**config.mk**
```make
export PLATFORM = asap7
export DESIGN_NAME = fifo_stream_reader
export DESIGN_NICKNAME = d
export VERILOG_FILES = /design/src/rtl/fifo_reader_pkg.sv /design/src/rtl/fifo_reader_skid.sv /design/src/rtl/fifo_stream_reader.sv
export SDC_FILE = /design/constraint.sdc
export NUM_CORES = 1
export LEC_CHECK = 0
export ABC_CLOCK_PERIOD_IN_PS = 500
export BUFFER_PORTS_ARGS = -buffer_cell BUFx2_ASAP7_75t_R
export CORE_MARGIN = 2
export CORE_UTILIZATION = 40
export CORNER = BC
export CTS_CLUSTER_SIZE = 24
export DETAILED_ROUTE_END_ITERATION = 7
export PLACE_DENSITY_LB_ADDON = 0.25
export SLEW_MARGIN = 20
export SYNTH_ARGS = -nofsm -noshare
export SYNTH_HDL_FRONTEND = slang
export SYNTH_SLANG_ARGS = --single-unit
```
**constraint.sdc**
```tcl
# times in ps, capacitances in fF
create_clock -name clk -period 500 [get_ports clk]
set_clock_uncertainty 20 [all_clocks]
set_input_delay 50 -clock clk [delete_from_list [all_inputs] [get_ports clk]]
set_output_delay 50 -clock clk [all_outputs]
set_load 3 [all_outputs]
```
**src/rtl/fifo_reader_pkg.sv**
```systemverilog
// Shared constants and helpers for the FIFO-to-stream reader.
package fifo_reader_pkg;

  localparam int BUF_DEPTH   = 2;
  localparam int OCC_WIDTH   = $clog2(BUF_DEPTH + 1);
  localparam int COUNT_WIDTH = 16;

  typedef logic [OCC_WIDTH-1:0] occ_t;

  // True when the words already committed (buffered plus in flight, minus the
  // one leaving this cycle) leave room for one more pop.
  function automatic logic room_for_pop(input occ_t occ, input logic inflight,
                                        input logic fire);
    logic [OCC_WIDTH:0] committed;
    committed = {1'b0, occ}
              + {{OCC_WIDTH{1'b0}}, inflight}
              - {{OCC_WIDTH{1'b0}}, fire};
    return committed < (OCC_WIDTH + 1)'(BUF_DEPTH);
  endfunction

endpackage

```
**src/rtl/fifo_reader_skid.sv**
```systemverilog
// Two-entry output buffer: head register drives the stream directly, tail
// register absorbs the word that arrives while the head is stalled.
module fifo_reader_skid
  import fifo_reader_pkg::*;
#(
  parameter int DATA_WIDTH = 8
) (
  input  logic                  clk,
  input  logic                  rst_n,
  input  logic                  push,
  input  logic [DATA_WIDTH-1:0] push_data,
  input  logic                  pop,
  output occ_t                  occ,
  output logic [DATA_WIDTH-1:0] head_data
);

  logic [DATA_WIDTH-1:0] head_r;
  logic [DATA_WIDTH-1:0] tail_r;
  occ_t                  occ_r;
  logic                  pop_s;

  // A pop on an empty buffer is ignored.
  assign pop_s     = pop && (occ_r != occ_t'(0));
  assign occ       = occ_r;
  assign head_data = head_r;

  // Buffer update: push fills the first free slot, pop shifts tail to head,
  // simultaneous push and pop keeps occupancy and order.
  always_ff @(posedge clk) begin
    if (!rst_n) begin
      occ_r  <= occ_t'(0);
      head_r <= {DATA_WIDTH{1'b0}};
      tail_r <= {DATA_WIDTH{1'b0}};
    end else begin
      case ({push, pop_s})
        2'b10: begin
          if (occ_r == occ_t'(0)) begin
            head_r <= push_data;
          end else begin
            tail_r <= push_data;
          end
          occ_r <= occ_r + occ_t'(1);
        end
        2'b01: begin
          head_r <= tail_r;
          occ_r  <= occ_r - occ_t'(1);
        end
        2'b11: begin
          if (occ_r == occ_t'(1)) begin
            head_r <= push_data;
          end else begin
            head_r <= tail_r;
            tail_r <= push_data;
          end
        end
        default: begin
          occ_r <= occ_r;
        end
      endcase
    end
  end

endmodule

```
**src/rtl/fifo_stream_reader.sv**
```systemverilog
// Drains a registered-output FIFO into a valid/ready stream.
// Optional feature macro: FIFO_READER_COUNT_EN adds the 16-bit beat_count
// output counting delivered words (wrapping).
module fifo_stream_reader
  import fifo_reader_pkg::*;
#(
  parameter int DATA_WIDTH = 8
) (
  input  logic                   clk,
  input  logic                   rst_n,
  input  logic                   fifo_empty,
  input  logic [DATA_WIDTH-1:0]  fifo_data,
  output logic                   fifo_r_en,
  output logic                   m_valid,
  input  logic                   m_ready,
  output logic [DATA_WIDTH-1:0]  m_data,
`ifdef FIFO_READER_COUNT_EN
  output logic [COUNT_WIDTH-1:0] beat_count,
`endif
  output logic                   idle
);

  logic inflight_r;
  occ_t occ_s;
  logic fire_s;

  assign m_valid = (occ_s != occ_t'(0));
  assign fire_s  = m_valid && m_ready;
  assign idle    = (occ_s == occ_t'(0)) && !inflight_r;

  // Pop only when the word it produces is guaranteed a buffer slot; the
  // m_ready term lets the pipeline sustain one word per cycle.
  assign fifo_r_en = rst_n && !fifo_empty && room_for_pop(occ_s, inflight_r, fire_s);

  // In-flight flag: set by an accepted pop, cleared when its data is captured.
  always_ff @(posedge clk) begin
    if (!rst_n) begin
      inflight_r <= 1'b0;
    end else begin
      inflight_r <= fifo_r_en && !fifo_empty;
    end
  end

  fifo_reader_skid #(
    .DATA_WIDTH(DATA_WIDTH)
  ) u_skid (
    .clk      (clk),
    .rst_n    (rst_n),
    .push     (inflight_r),
    .push_data(fifo_data),
    .pop      (fire_s),
    .occ      (occ_s),
    .head_data(m_data)
  );

`ifdef FIFO_READER_COUNT_EN
  logic [COUNT_WIDTH-1:0] beat_count_r;

  // Delivered-word counter, wraps naturally at all-ones.
  always_ff @(posedge clk) begin
    if (!rst_n) begin
      beat_count_r <= {COUNT_WIDTH{1'b0}};
    end else if (fire_s) begin
      beat_count_r <= beat_count_r + {{(COUNT_WIDTH-1){1'b0}}, 1'b1};
    end else begin
      beat_count_r <= beat_count_r;
    end
  end

  assign beat_count = beat_count_r;
`endif

endmodule

```
# After elaboration in Yosys (flattened, before gate mapping)
# Cells that the tools add are included.
[totals]
elab_cells = 38
ff_bits = 19
output_inout_bits = 11
inputBits = 12
[classes]
eq_ne = 7
n_reduce_logical = 15
n_lt_le_gt_ge = 1
addsub = 4
muxes = 7
[ops]
columns = ["cell", "count"]
rows = [
  ["8-bit two-way mux", 4],
  ["8-bit case mux with 3 select lines", 1],
  ["8-bit case mux with 2 select lines", 1],
  ["1-bit logical AND", 6],
  ["2-bit nonzero test", 3],
  ["2-bit by 1-bit == test with 1-bit output (second input constant)", 2],
  ["2-bit == test (second input constant)", 2],
  ["2-bit != test (second input constant)", 2],
  ["2-bit case mux with 2 select lines", 1],
  ["2-bit by 1-bit adder with 3-bit output", 1],
  ["3-bit by 2-bit < comparator with 1-bit output (second input constant)", 1],
  ["3-bit AND reduction", 1],
  ["3-bit nonzero test", 1],
  ["3-bit by 1-bit subtractor with 3-bit output", 1],
  ["2-bit by 1-bit adder with 2-bit output (second input constant)", 1],
  ["1-bit zero test", 2],
  ["2-bit zero test", 1],
  ["2-bit by 1-bit != test with 1-bit output (second input constant)", 1],
  ["2-bit AND reduction", 1],
  ["2-bit by 1-bit subtractor with 2-bit output (second input constant)", 1],
]

# Logic depth before layout (Yosys ltp)
# Gate-level depths: netlist of run 1.
[logic_depth]
ltp_word = 6
depth_mapped = 7
depth_no_buf = 4

# By module
# Synthesis of run 1 repeated with hierarchy kept, for this count alone.
[hier_totals]
cells_unflattened = 108
area_unflattened_um2 = 14.259
[by_module_without_submodules]
columns = ["module", "cells_each", "area_each_um2", "seq_area_each_um2", "n_inst"]
rows = [
  ["fifo_reader_skid", 95, 12.699, 5.249, 1],
  ["fifo_stream_reader", 13, 1.560, 0.292, 1],
]

# Worst setup path before layout of run 1
# No wires, ideal clock.
[synth_path]
path_type = "input port to output port"
startpoint = "input port m_ready"
endpoint = "output port fifo_r_en"
setup_slack_ps = 301.4
cell_stages = 4
arrival_time_ps = 128.6
required_time_ps = 430.0
n_path_buf = 1
cell_sequence = "BUFx2 -> AO21x1 -> AO21x1 -> AND3x1"
[synth_via]
elab_chain_len = 4
[synth_lines]
columns = ["element", "line_no", "text"]
rows = [
  ["start: declaration", "fifo_stream_reader.sv:15", "input logic m_ready,"],
  ["1-bit logical AND", "fifo_stream_reader.sv:28", "assign fire_s = m_valid && m_ready;"],
  ["3-bit by 1-bit subtractor with 3-bit output", "fifo_reader_pkg.sv:17", "- {{OCC_WIDTH{1'b0}}, fire};"],
  ["3-bit by 2-bit < comparator with 1-bit output", "fifo_reader_pkg.sv:18", "return committed < (OCC_WIDTH + 1)'(BUF_DEPTH);"],
  ["1-bit logical AND", "fifo_stream_reader.sv:33", "assign fifo_r_en = rst_n && !fifo_empty && room_for_pop(occ_s, inflight_r, fire_s);"],
  ["end: declaration", "fifo_stream_reader.sv:13", "output logic fifo_r_en,"],
]
# No other way between the ends.

# Worst setup path in the final report of run 1
[layout_path]
startpoint = "register u_skid.occ_r[0], in the netlist u_skid.occ[0]"
endpoint = "output port fifo_r_en"
[layout_via]
elab_chain_len = 5
elab_cells_between_ends = 6
cone_classes = "add/sub (2); order compare (1); reduce/logical (3)"
[layout_lines]
columns = ["element", "line_no", "text"]
rows = [
  ["start: declaration", "fifo_reader_skid.sv:19", "occ_t occ_r;"],
  ["start signal: assignment", "fifo_reader_skid.sv:31", "occ_r <= occ_t'(0);"],
  ["start signal: assignment", "fifo_reader_skid.sv:42", "occ_r <= occ_r + occ_t'(1);"],
  ["start signal: assignment", "fifo_reader_skid.sv:46", "occ_r <= occ_r - occ_t'(1);"],
  ["branches (longest 2 deep; another with 2-bit by 1-bit adder with 3-bit output)", "--", ""],
  ["3-bit by 1-bit subtractor with 3-bit output *", "fifo_reader_pkg.sv:17", ""],
  ["3-bit by 2-bit < comparator with 1-bit output *", "fifo_reader_pkg.sv:18", ""],
  ["1-bit logical AND *", "fifo_stream_reader.sv:33", ""],
]
# Every way passes the cells marked *.

==> results of run 1 <==
==> tightest hold or removal path: cells and delay by family <==
kind	cells	cell delay, ps
buffers and inverters	2	15
AND/OR/NAND/NOR	1	11
==> metrics by stage <==
step | utilization, % | total power [mW] | std cells
2_1_floorplan | - | 0.08163 | 100
3_3_place_gp | 47.44 | 0.08652 | 156
3_5_place_dp | 47.44 | 0.08665 | 156
4_1_cts | 48.82 | 0.1256 | 160
5_1_grt | 48.82 | 0.1282 | 160
6_report | 48.82 | 0.1248 | 160
==> per-layer routing <==
metal	vias up	share of wire, %	track usage [%]
M1	384	-	-
M2	481	39	6.056
M3	34	46	5.647
M4	14	8.0	1.898
M5	0	6.8	1.762
M6	0	0	0
M7	-	0	0
==> area by class of cell <==
type / instances / area, um2
multi-input combinational: 61 / 6.648
tap: 42 / 1.225
inverter: 12 / 0.5249
sequential: 19 / 5.540
timing repair buffer: 22 / 1.604
clock buffer: 4 / 0.4520
fill: 189 / 16.77
==> report_power, final <==
group          switching (mW)  internal, mW
combinational          0.0115        0.0100
clock                  0.0190        0.0217
sequential            0.00186        0.0607
total                  0.0324        0.0924
==> path summary, 6_finish.rpt <==
path / endpoint / slack, ps
worst max-delay path: fifo_r_en / 253
worst min-delay path: inflight_r$_SDFF_PN0_ / 9
worst max register to register: u_skid.head_data[6]$_SDFFE_PN0P_ / 305
worst min register to register: u_skid.head_data[1]$_SDFFE_PN0P_ / 24
==> cells by family after synthesis <==
logic type	after synthesis	share of synthesized area, %
DFF	19	40.38
xor gates and xnor gates	1	1.169
AOI/OAI and AO/OA	31	23.91
buffers and inverters	20	11.16
and+or+nand+nor	29	23.38
==> flip-flops by register name (all words and copies together), names as in the netlist <==
register          count
u_skid.head_data      8
u_skid.occ            2
u_skid.tail_r         8
inflight_r            1
==> layout by cell type, fill, tap and decap left out, drive strengths merged <==
master	instances
AND2	2
AND3	3
AO21	10
AO32	9
BUF	26
DFFHQN	19
INV	12
NAND2	11
NAND3	7
NOR2	2
NOR3	1
OA21	3
OA211	8
OAI21	1
OR2	2
OR3	1
XNOR2	1
==> results.tsv, run 1 <==
metric	value	unit
status	completed	
synthCells	100	
cp-startpoint	u_skid.occ[0]$_SDFFE_PN0P_	
path_clk_slew	26	ps
maxCapViolations	0	
cp_max_fo	7	
rows	21	
drt-m2-wl	97	um
initial_utilization	41.88	%
p_per_area	7802	mW/mm2
via_per_inst	5.706	
place_hpwl	185.3	um
drc_errors	0	
rsz0062_at_grt	false	
min_path_cells	3	
ys_seq_area_share	40.38	%
synth_cell_types	22	
globalRouteTotalUtil	3.110	%
async_flop_share	0	%
h-tree-depth	1	
cp_data_required_time	430	ps
place_area	15.54	um2
critPathKind	reg -> out	
clk_latency	34	ps
antenna_cells	0	
fin_ws	253.0	ps
crit_family	flip-flops	
clockBufferDepth	2	
yosysTopAreaCellShare	40.38	%
peakVddDrop	2.846	mV
grt_pass1_wl	402	um
grt_max_degree	22	
synth_seq_cells	19	
drive_gt1_share	36.44	%
finalInstanceArea	15.99	um2
yosys-top-cells-count	DFFHQNx1, INVx1, AO21x1, NAND2x1, AO32x1	
synth_top_area_cell	DFFHQNx1	
m3WireLength	114	um
fp.coreArea	32.76	um2
synth.area.top_cells	DFFHQNx1, NAND3x1, AO32x1	
postRouteAntennaNets	0	
clock-root-buffer	BUFx2	
cts_buffers	3	
p_leak	9.377	nW
slew_headroom	67.32	%
end_kind	primary output	
setup_viol	0	
tightestPinTransition	104.6	ps
cts_tree	done	
wl_m4	20	um
die_w	9.856	um
hold_violations	0	
fin_setup_tns	0	ps
fin_nets	131	
yosysWarnings	1	
cpPeakStageDelay	61	ps
syn_avg_cell_area	0.1372	um2
io_pins	23	
vias	913	
rr_worst_depth	4	
die_area	97.14	um2
drv_slew	0	
cts_resized	0	
cts_hold_buf	0	
area_delta_synth_final	16.58	%
fin_crit_sh	49.40	%
critPathArrivalTime	177	ps
holdWs	9.473	ps
crit_chain	OA21x2 -> AO21x1 -> AND3x1 -> BUFx2	
critPathLaunchType	register	
min-delay-start	fifo_empty	
cts_sinks	19	
pre_cts_slack	260.8	ps
synth_ff_type	DFFHQNx1	
wire_per_inst	1.563	um
hp-class	in -> reg	
r2r_start	inflight_r$_SDFF_PN0_	
crit_buf_inv	1	
synth_most_common_cell	DFFHQNx1	
timing.fmax	4049	MHz
initialDrtViolationCount	17	
grt_remaining_overflow	0	
die_h	9.856	um
grt_pass1_vias	892	
place_congestion	0.4870	
dr.pass1.iters	3	
syn-num-nets	112	
cts_setup_buffers	0	
slowest_stage	DFFHQNx1	
wirelength	250	um
io_buffers	22	
period_minus_slack	247.0	ps
crit_cells	4	
syn_area	13.72	um2
(Power assumes the default switching activity.)
==> inputs of run 2 (changes only) <==
--- a/config.mk
+++ b/config.mk
@@ -5,7 +5,7 @@
 export SDC_FILE = /design/constraint.sdc
 export NUM_CORES = 1
 export LEC_CHECK = 0
-export ABC_CLOCK_PERIOD_IN_PS = 500
+export ABC_CLOCK_PERIOD_IN_PS = 210
 export BUFFER_PORTS_ARGS = -buffer_cell BUFx2_ASAP7_75t_R
 export CORE_MARGIN = 2
 export CORE_UTILIZATION = 40
==> constraint.sdc (replaced) <==
# times in ps, capacitances in fF
create_clock -name clk -period 210 [get_ports clk]
set_clock_uncertainty 20 [all_clocks]
set_input_delay 21 -clock clk [delete_from_list [all_inputs] [get_ports clk]]
set_output_delay 21 -clock clk [all_outputs]
set_load 3 [all_outputs]
==> run 2 against run 1 <==
Effect of this change: register-to-register slack got worse by 270 ps; largest power group unchanged; count of clock-buffer cells in the layout is the same; non-clock buffer count rose by 25; combinational power grew to 2.9 times the previous value; power up 150%; utilization rose by 5.9 points; global-route usage up 0.24 points; cell count is 16% higher; wire length is 5.2% higher; critical path depth stayed put; first-iteration DRC count shrank 29%.
==> results.tsv, run 2 (same netlist as run 1, synthesis figures left out) <==
metric	value	unit	change
initialDrtViolationCount	12		-5
wire_per_inst	1.422	um	-9.0%
critPathKind	reg -> out		
fin_crit_sh	97.30	%	
grt_max_degree	17		-23%
drv_slew	0		unchanged
io_pins	23		unchanged
die_w	9.856	um	unchanged
slew_headroom	84.34	%	+17 points
tightestPinTransition	50.11	ps	-54.46 ps
fin_nets	156		+19%
clock-root-buffer	BUFx2		
maxCapViolations	0		unchanged
rsz0062_at_grt	false		
fillers	187		-1.1%
place_hpwl	189.9	um	+2.5%
hp-class	in -> reg		
drt-m2-wl	103	um	+6.2%
drc_errors	0		unchanged
timing.fmax	4894	MHz	
place_area	15.72	um2	+1.1%
rows	21		unchanged
fin_setup_tns	0	ps	unchanged
place_congestion	0.4896		+0.53%
die_area	97.14	um2	unchanged
postRouteAntennaNets	0		unchanged
p_leak	10.87	nW	+16%
drive_gt1_share	48.95	%	+13 points
io_buffers	22		unchanged
grt_pass1_wl	430	um	+7.0%
p_per_area	17230	mW/mm2	+120%
layout_common_cells	BUFx2, DFFHQNx1, INVx1		
cts_tree	done		
fp.coreArea	32.76	um2	unchanged
path_clk_slew	26	ps	about the same
cts_buffers	3		unchanged
cts_sinks	19		unchanged
vias	1023		+12%
grt_pass1_vias	970		+8.7%
clk_latency	35	ps	about the same
cp_data_required_time	169	ps	-261 ps
critPathArrivalTime	163	ps	-14 ps
m3WireLength	118	um	+3.5%
via_per_inst	5.530		-3.1%
h-tree-depth	1		unchanged
area_delta_synth_final	30.60	%	
utilization	54.70	%	+5.9 points
finalInstanceArea	17.92	um2	+12%
wl_m4	23	um	+15%
critPathLaunchType	register		
end_kind	primary output		
peakVddDrop	11.39	mV	+300%
grt_remaining_overflow	0		unchanged
die_h	9.856	um	unchanged
status	completed		
antenna_cells	0		unchanged
globalRouteTotalUtil	3.346	%	+0.24 points
setup_viol	0		unchanged
final_common_cell	BUFx2		
wirelength	263	um	+5.2%
holdWs	4.157	ps	-5.316 ps
cp_max_fo	6		-1
hold_violations	0		unchanged
dr.pass1.iters	2		-1
period_minus_slack	204.3	ps	
initial_utilization	41.88	%	unchanged
clockBufferDepth	2		unchanged
[run 2: cell count changes in the layout (fill, tap and decap cells not counted), sizes merged]
cell / change
BUF: +25
[run 2: report_power, final]
group	switching [mW]	internal [mW]	total [mW]
Combinational	0.0307	0.0320	0.0628
Sequential	0.00367	0.145	0.148
Clock	0.0459	0.0516	0.0975
Total	0.0803	0.228	0.309
[run 2: final cells by class]
type                            count  area (um2)  area share, %
Inverter                           12      0.5249          2.929
Multi-Input combinational cell     61       6.648          37.10
Timing Repair Buffer               47       3.499          19.53
Clock buffer                        4      0.4520          2.522
Tap cell                           42       1.225          6.835
Sequential cell                    19       5.570          31.08
[run 2: per-layer routing]
metal,vias to the layer above,share of wire (%),global-route usage (%)
M2,530,39,6.898
M6,0,0,0
M4,16,8.7,2.310
M5,0,6.5,1.301
M1,434,-,-
M3,43,45,5.991
M7,-,0,0
[run 2: worst paths after layout]
check                                                       from                                to  slack (ps)  cells after the start
worst max register to register             inflight_r$_SDFF_PN0_  u_skid.head_data[3]$_SDFFE_PN0P_          30                      5
worst min-delay path                                fifo_data[4]  u_skid.head_data[4]$_SDFFE_PN0P_           4                      4
worst max-delay path                  u_skid.occ[1]$_SDFFE_PN0P_                         fifo_r_en           6                      4
worst min register to register  u_skid.head_data[2]$_SDFFE_PN0P_  u_skid.head_data[2]$_SDFFE_PN0P_          24                      2
[run 2: worst max-delay path, stage by stage, from the launching register on]
cell,delay [ps]
DFFHQNx2,54
OA21x2,20
AO21x1,22
AND3x1,15
BUFx2,16
[run 2: what timing repair did]
item | in CTS | in global routing
hold endpoints to repair | 19 | 0
gates resized for setup | 2 | 0
hold buffers | 20 | 0
setup buffers | 1 | 2
endpoints found under the setup margin | 1 | 1
[run 2: metrics by stage]
stage,instances,setup slack [ps],power (mW)
2_1_floorplan,100,31.80,0.1943
3_3_place_gp,158,28.98,0.2072
3_5_place_dp,158,27.43,0.2077
4_1_cts,183,0.5366,0.3099
5_1_grt,185,0.9350,0.3175
6_report,185,5.668,0.3087
==> inputs of run 3 (changes only) <==
--- a/config.mk
+++ b/config.mk
@@ -8,12 +8,12 @@
 export ABC_CLOCK_PERIOD_IN_PS = 210
 export BUFFER_PORTS_ARGS = -buffer_cell BUFx2_ASAP7_75t_R
 export CORE_MARGIN = 2
-export CORE_UTILIZATION = 40
+export CORE_UTILIZATION = 45
 export CORNER = BC
 export CTS_CLUSTER_SIZE = 24
 export DETAILED_ROUTE_END_ITERATION = 7
 export PLACE_DENSITY_LB_ADDON = 0.25
-export SLEW_MARGIN = 20
+export SLEW_MARGIN = 25
 export SYNTH_ARGS = -nofsm -noshare
 export SYNTH_HDL_FRONTEND = slang
 export SYNTH_SLANG_ARGS = --single-unit
==> run 3 against run 2 <==
Effect of this change: cell count shrank 1.6%; first-iteration DRC count increased by 8.3%; sequential share of layout area increased by 0.33 points; sequential power is essentially flat; via count rose by 0.59%; wire length up 3.4%; power shrank 9.5%; final area fell by 1.1%; maximum frequency is 1.6% higher; largest cell class unchanged.
==> results.tsv, run 3 (same netlist as run 1, synthesis figures left out) <==
metric	value	unit	change
grt_max_degree	17		unchanged
layout_common_cells	BUFx2, DFFHQNx1, INVx1		
peakVddDrop	8.784	mV	-23%
rows	19		-9.5%
r2r_end	u_skid.head_data[2]$_SDFFE_PN0P_		
grt_pass1_wl	450	um	+4.7%
cts_buffers	3		unchanged
maxCapViolations	0		unchanged
period_minus_slack	201.1	ps	-3.214 ps
grt_remaining_overflow	0		unchanged
wire_per_inst	1.495	um	+5.1%
clock-root-buffer	BUFx2		
via_per_inst	5.654		+2.2%
io_pins	23		unchanged
p_leak	10.84	nW	-0.29%
fillers	147		-21%
die_area	90.65	um2	-6.7%
place_hpwl	191.5	um	+0.84%
place_congestion	0.4939		+0.88%
clk_latency	33	ps	about the same
die_h	9.521	um	-3.4%
fp.coreArea	27.98	um2	-15%
h-tree-depth	1		unchanged
fin_setup_tns	0	ps	unchanged
fin_nets	157		+0.64%
hp-class	in -> reg		
cts_tree	done		
clockBufferDepth	2		unchanged
hold_violations	0		unchanged
cp_max_fo	5		-1
cp_data_required_time	169	ps	about the same
cpPeakStageDelay	52	ps	-2 ps
tightestPinTransition	49.55	ps	-0.5686 ps
min_to	u_skid.head_data[0]$_SDFFE_PN0P_		
dr.pass1.iters	3		+1
critPathArrivalTime	160	ps	-3 ps
path_clk_slew	24	ps	-2 ps
die_w	9.521	um	-3.4%
r2r_slack	31	ps	about the same
fin_crit_sh	95.77	%	-1.5 points
holdWs	5.401	ps	+1.244 ps
setup_viol	0		unchanged
cts_sinks	19		unchanged
area_delta_synth_final	29.22	%	
globalRouteTotalUtil	3.837	%	+0.49 points
wirelength	272	um	+3.4%
status	completed		
slew_headroom	84.52	%	+0.18 points
end_kind	primary output		
io_buffers	22		unchanged
drive_gt1_share	49.31	%	+0.35 points
postRouteAntennaNets	0		unchanged
initial_utilization	49.04	%	+7.2 points
final_common_cell	BUFx2		
min_path_cells	3		-1
grt_pass1_vias	986		+1.6%
vias	1029		+0.59%
drv_slew	0		unchanged
initialDrtViolationCount	13		+1
antenna_cells	0		unchanged
min-delay-start	m_ready		
rr_worst_depth	5		unchanged
rsz0062_at_grt	false		
critPathLaunchType	register		
slowest_stage	DFFHQNx2		
r2r_start	inflight_r$_SDFF_PN0_		
drc_errors	0		unchanged
critPathKind	reg -> out		
crit_chain	OA21x2 -> AO21x1 -> AND3x1 -> BUFx2		
p_per_area	15750	mW/mm2	-8.6%
timing.fmax	4972	MHz	+1.6%
-- run 3: cell type report --
type / count / area (um2) / share of cell area (%)
Clock buffer: 4 / 0.2916 / 1.645
Inverter: 12 / 0.5249 / 2.961
Multi-Input combinational cell: 61 / 6.648 / 37.50
Sequential cell: 19 / 5.570 / 31.41
Tap cell: 38 / 1.108 / 6.250
Timing Repair Buffer: 48 / 3.587 / 20.23
-- run 3: timing repair --
item,CTS,global route
gates resized for setup,2,0
endpoints found under the hold margin,19,0
setup buffers,2,2
endpoints found under the setup margin,1,1
hold buffers,20,0
-- run 3: report_power, final --
part | total, mW | leakage, nW | switching (mW) | internal [mW]
Combinational | 0.0632 | 7.47 | 0.0311 | 0.0321
Sequential | 0.148 | 3.20 | 0.00359 | 0.145
Clock | 0.0677 | 0.174 | 0.0422 | 0.0255
-- run 3: how the worst max path moves through the flow --
stage,endpoint,slack [ps],cells past startpoint,from
floorplan,u_skid.tail_r[5]$_SDFFE_PN0P_,32,7,u_skid.occ[0]$_SDFFE_PN0P_
CTS,fifo_r_en,2,4,u_skid.occ[1]$_SDFFE_PN0P_
finish,fifo_r_en,9,4,u_skid.occ[1]$_SDFFE_PN0P_
detailed placement,u_skid.tail_r[7]$_SDFFE_PN0P_,27,4,u_skid.occ[0]$_SDFFE_PN0P_
global route,fifo_r_en,4,4,u_skid.occ[1]$_SDFFE_PN0P_
global placement,u_skid.tail_r[6]$_SDFFE_PN0P_,29,4,u_skid.occ[0]$_SDFFE_PN0P_
-- run 3: through the flow --
stage | util [%] | instances | cell area, um2 | power, mW | setup slack, ps
floorplan | - | 100 | 13.72 | 0.1943 | 31.80
global placement | 55.76 | 154 | 15.60 | 0.2070 | 29.40
detailed placement | 55.76 | 154 | 15.60 | 0.2076 | 27.00
CTS | 62.74 | 180 | 17.55 | 0.2808 | 1.531
global route | 63.37 | 182 | 17.73 | 0.2891 | 3.787
finish | 63.37 | 182 | 17.73 | 0.2792 | 8.882
-- run 3: metal layers --
layer	share of wire (%)	vias to the layer above	wire length [um]	GRT usage, %
M5	5.9	0	16	1.972
M6	0	0	0	0
M3	49	62	134	7.782
M4	9.2	17	25	1.857
M7	0	-	0	0
M2	35	514	95	7.140
M1	-	436	-	-
-- run 3: worst max-delay path, delay by kind of cell, from the launching register on --
family | cells | cell delay (ps)
flops | 1 | 52
buf+inv | 1 | 16
simple gates | 1 | 16
compound gates | 2 | 41
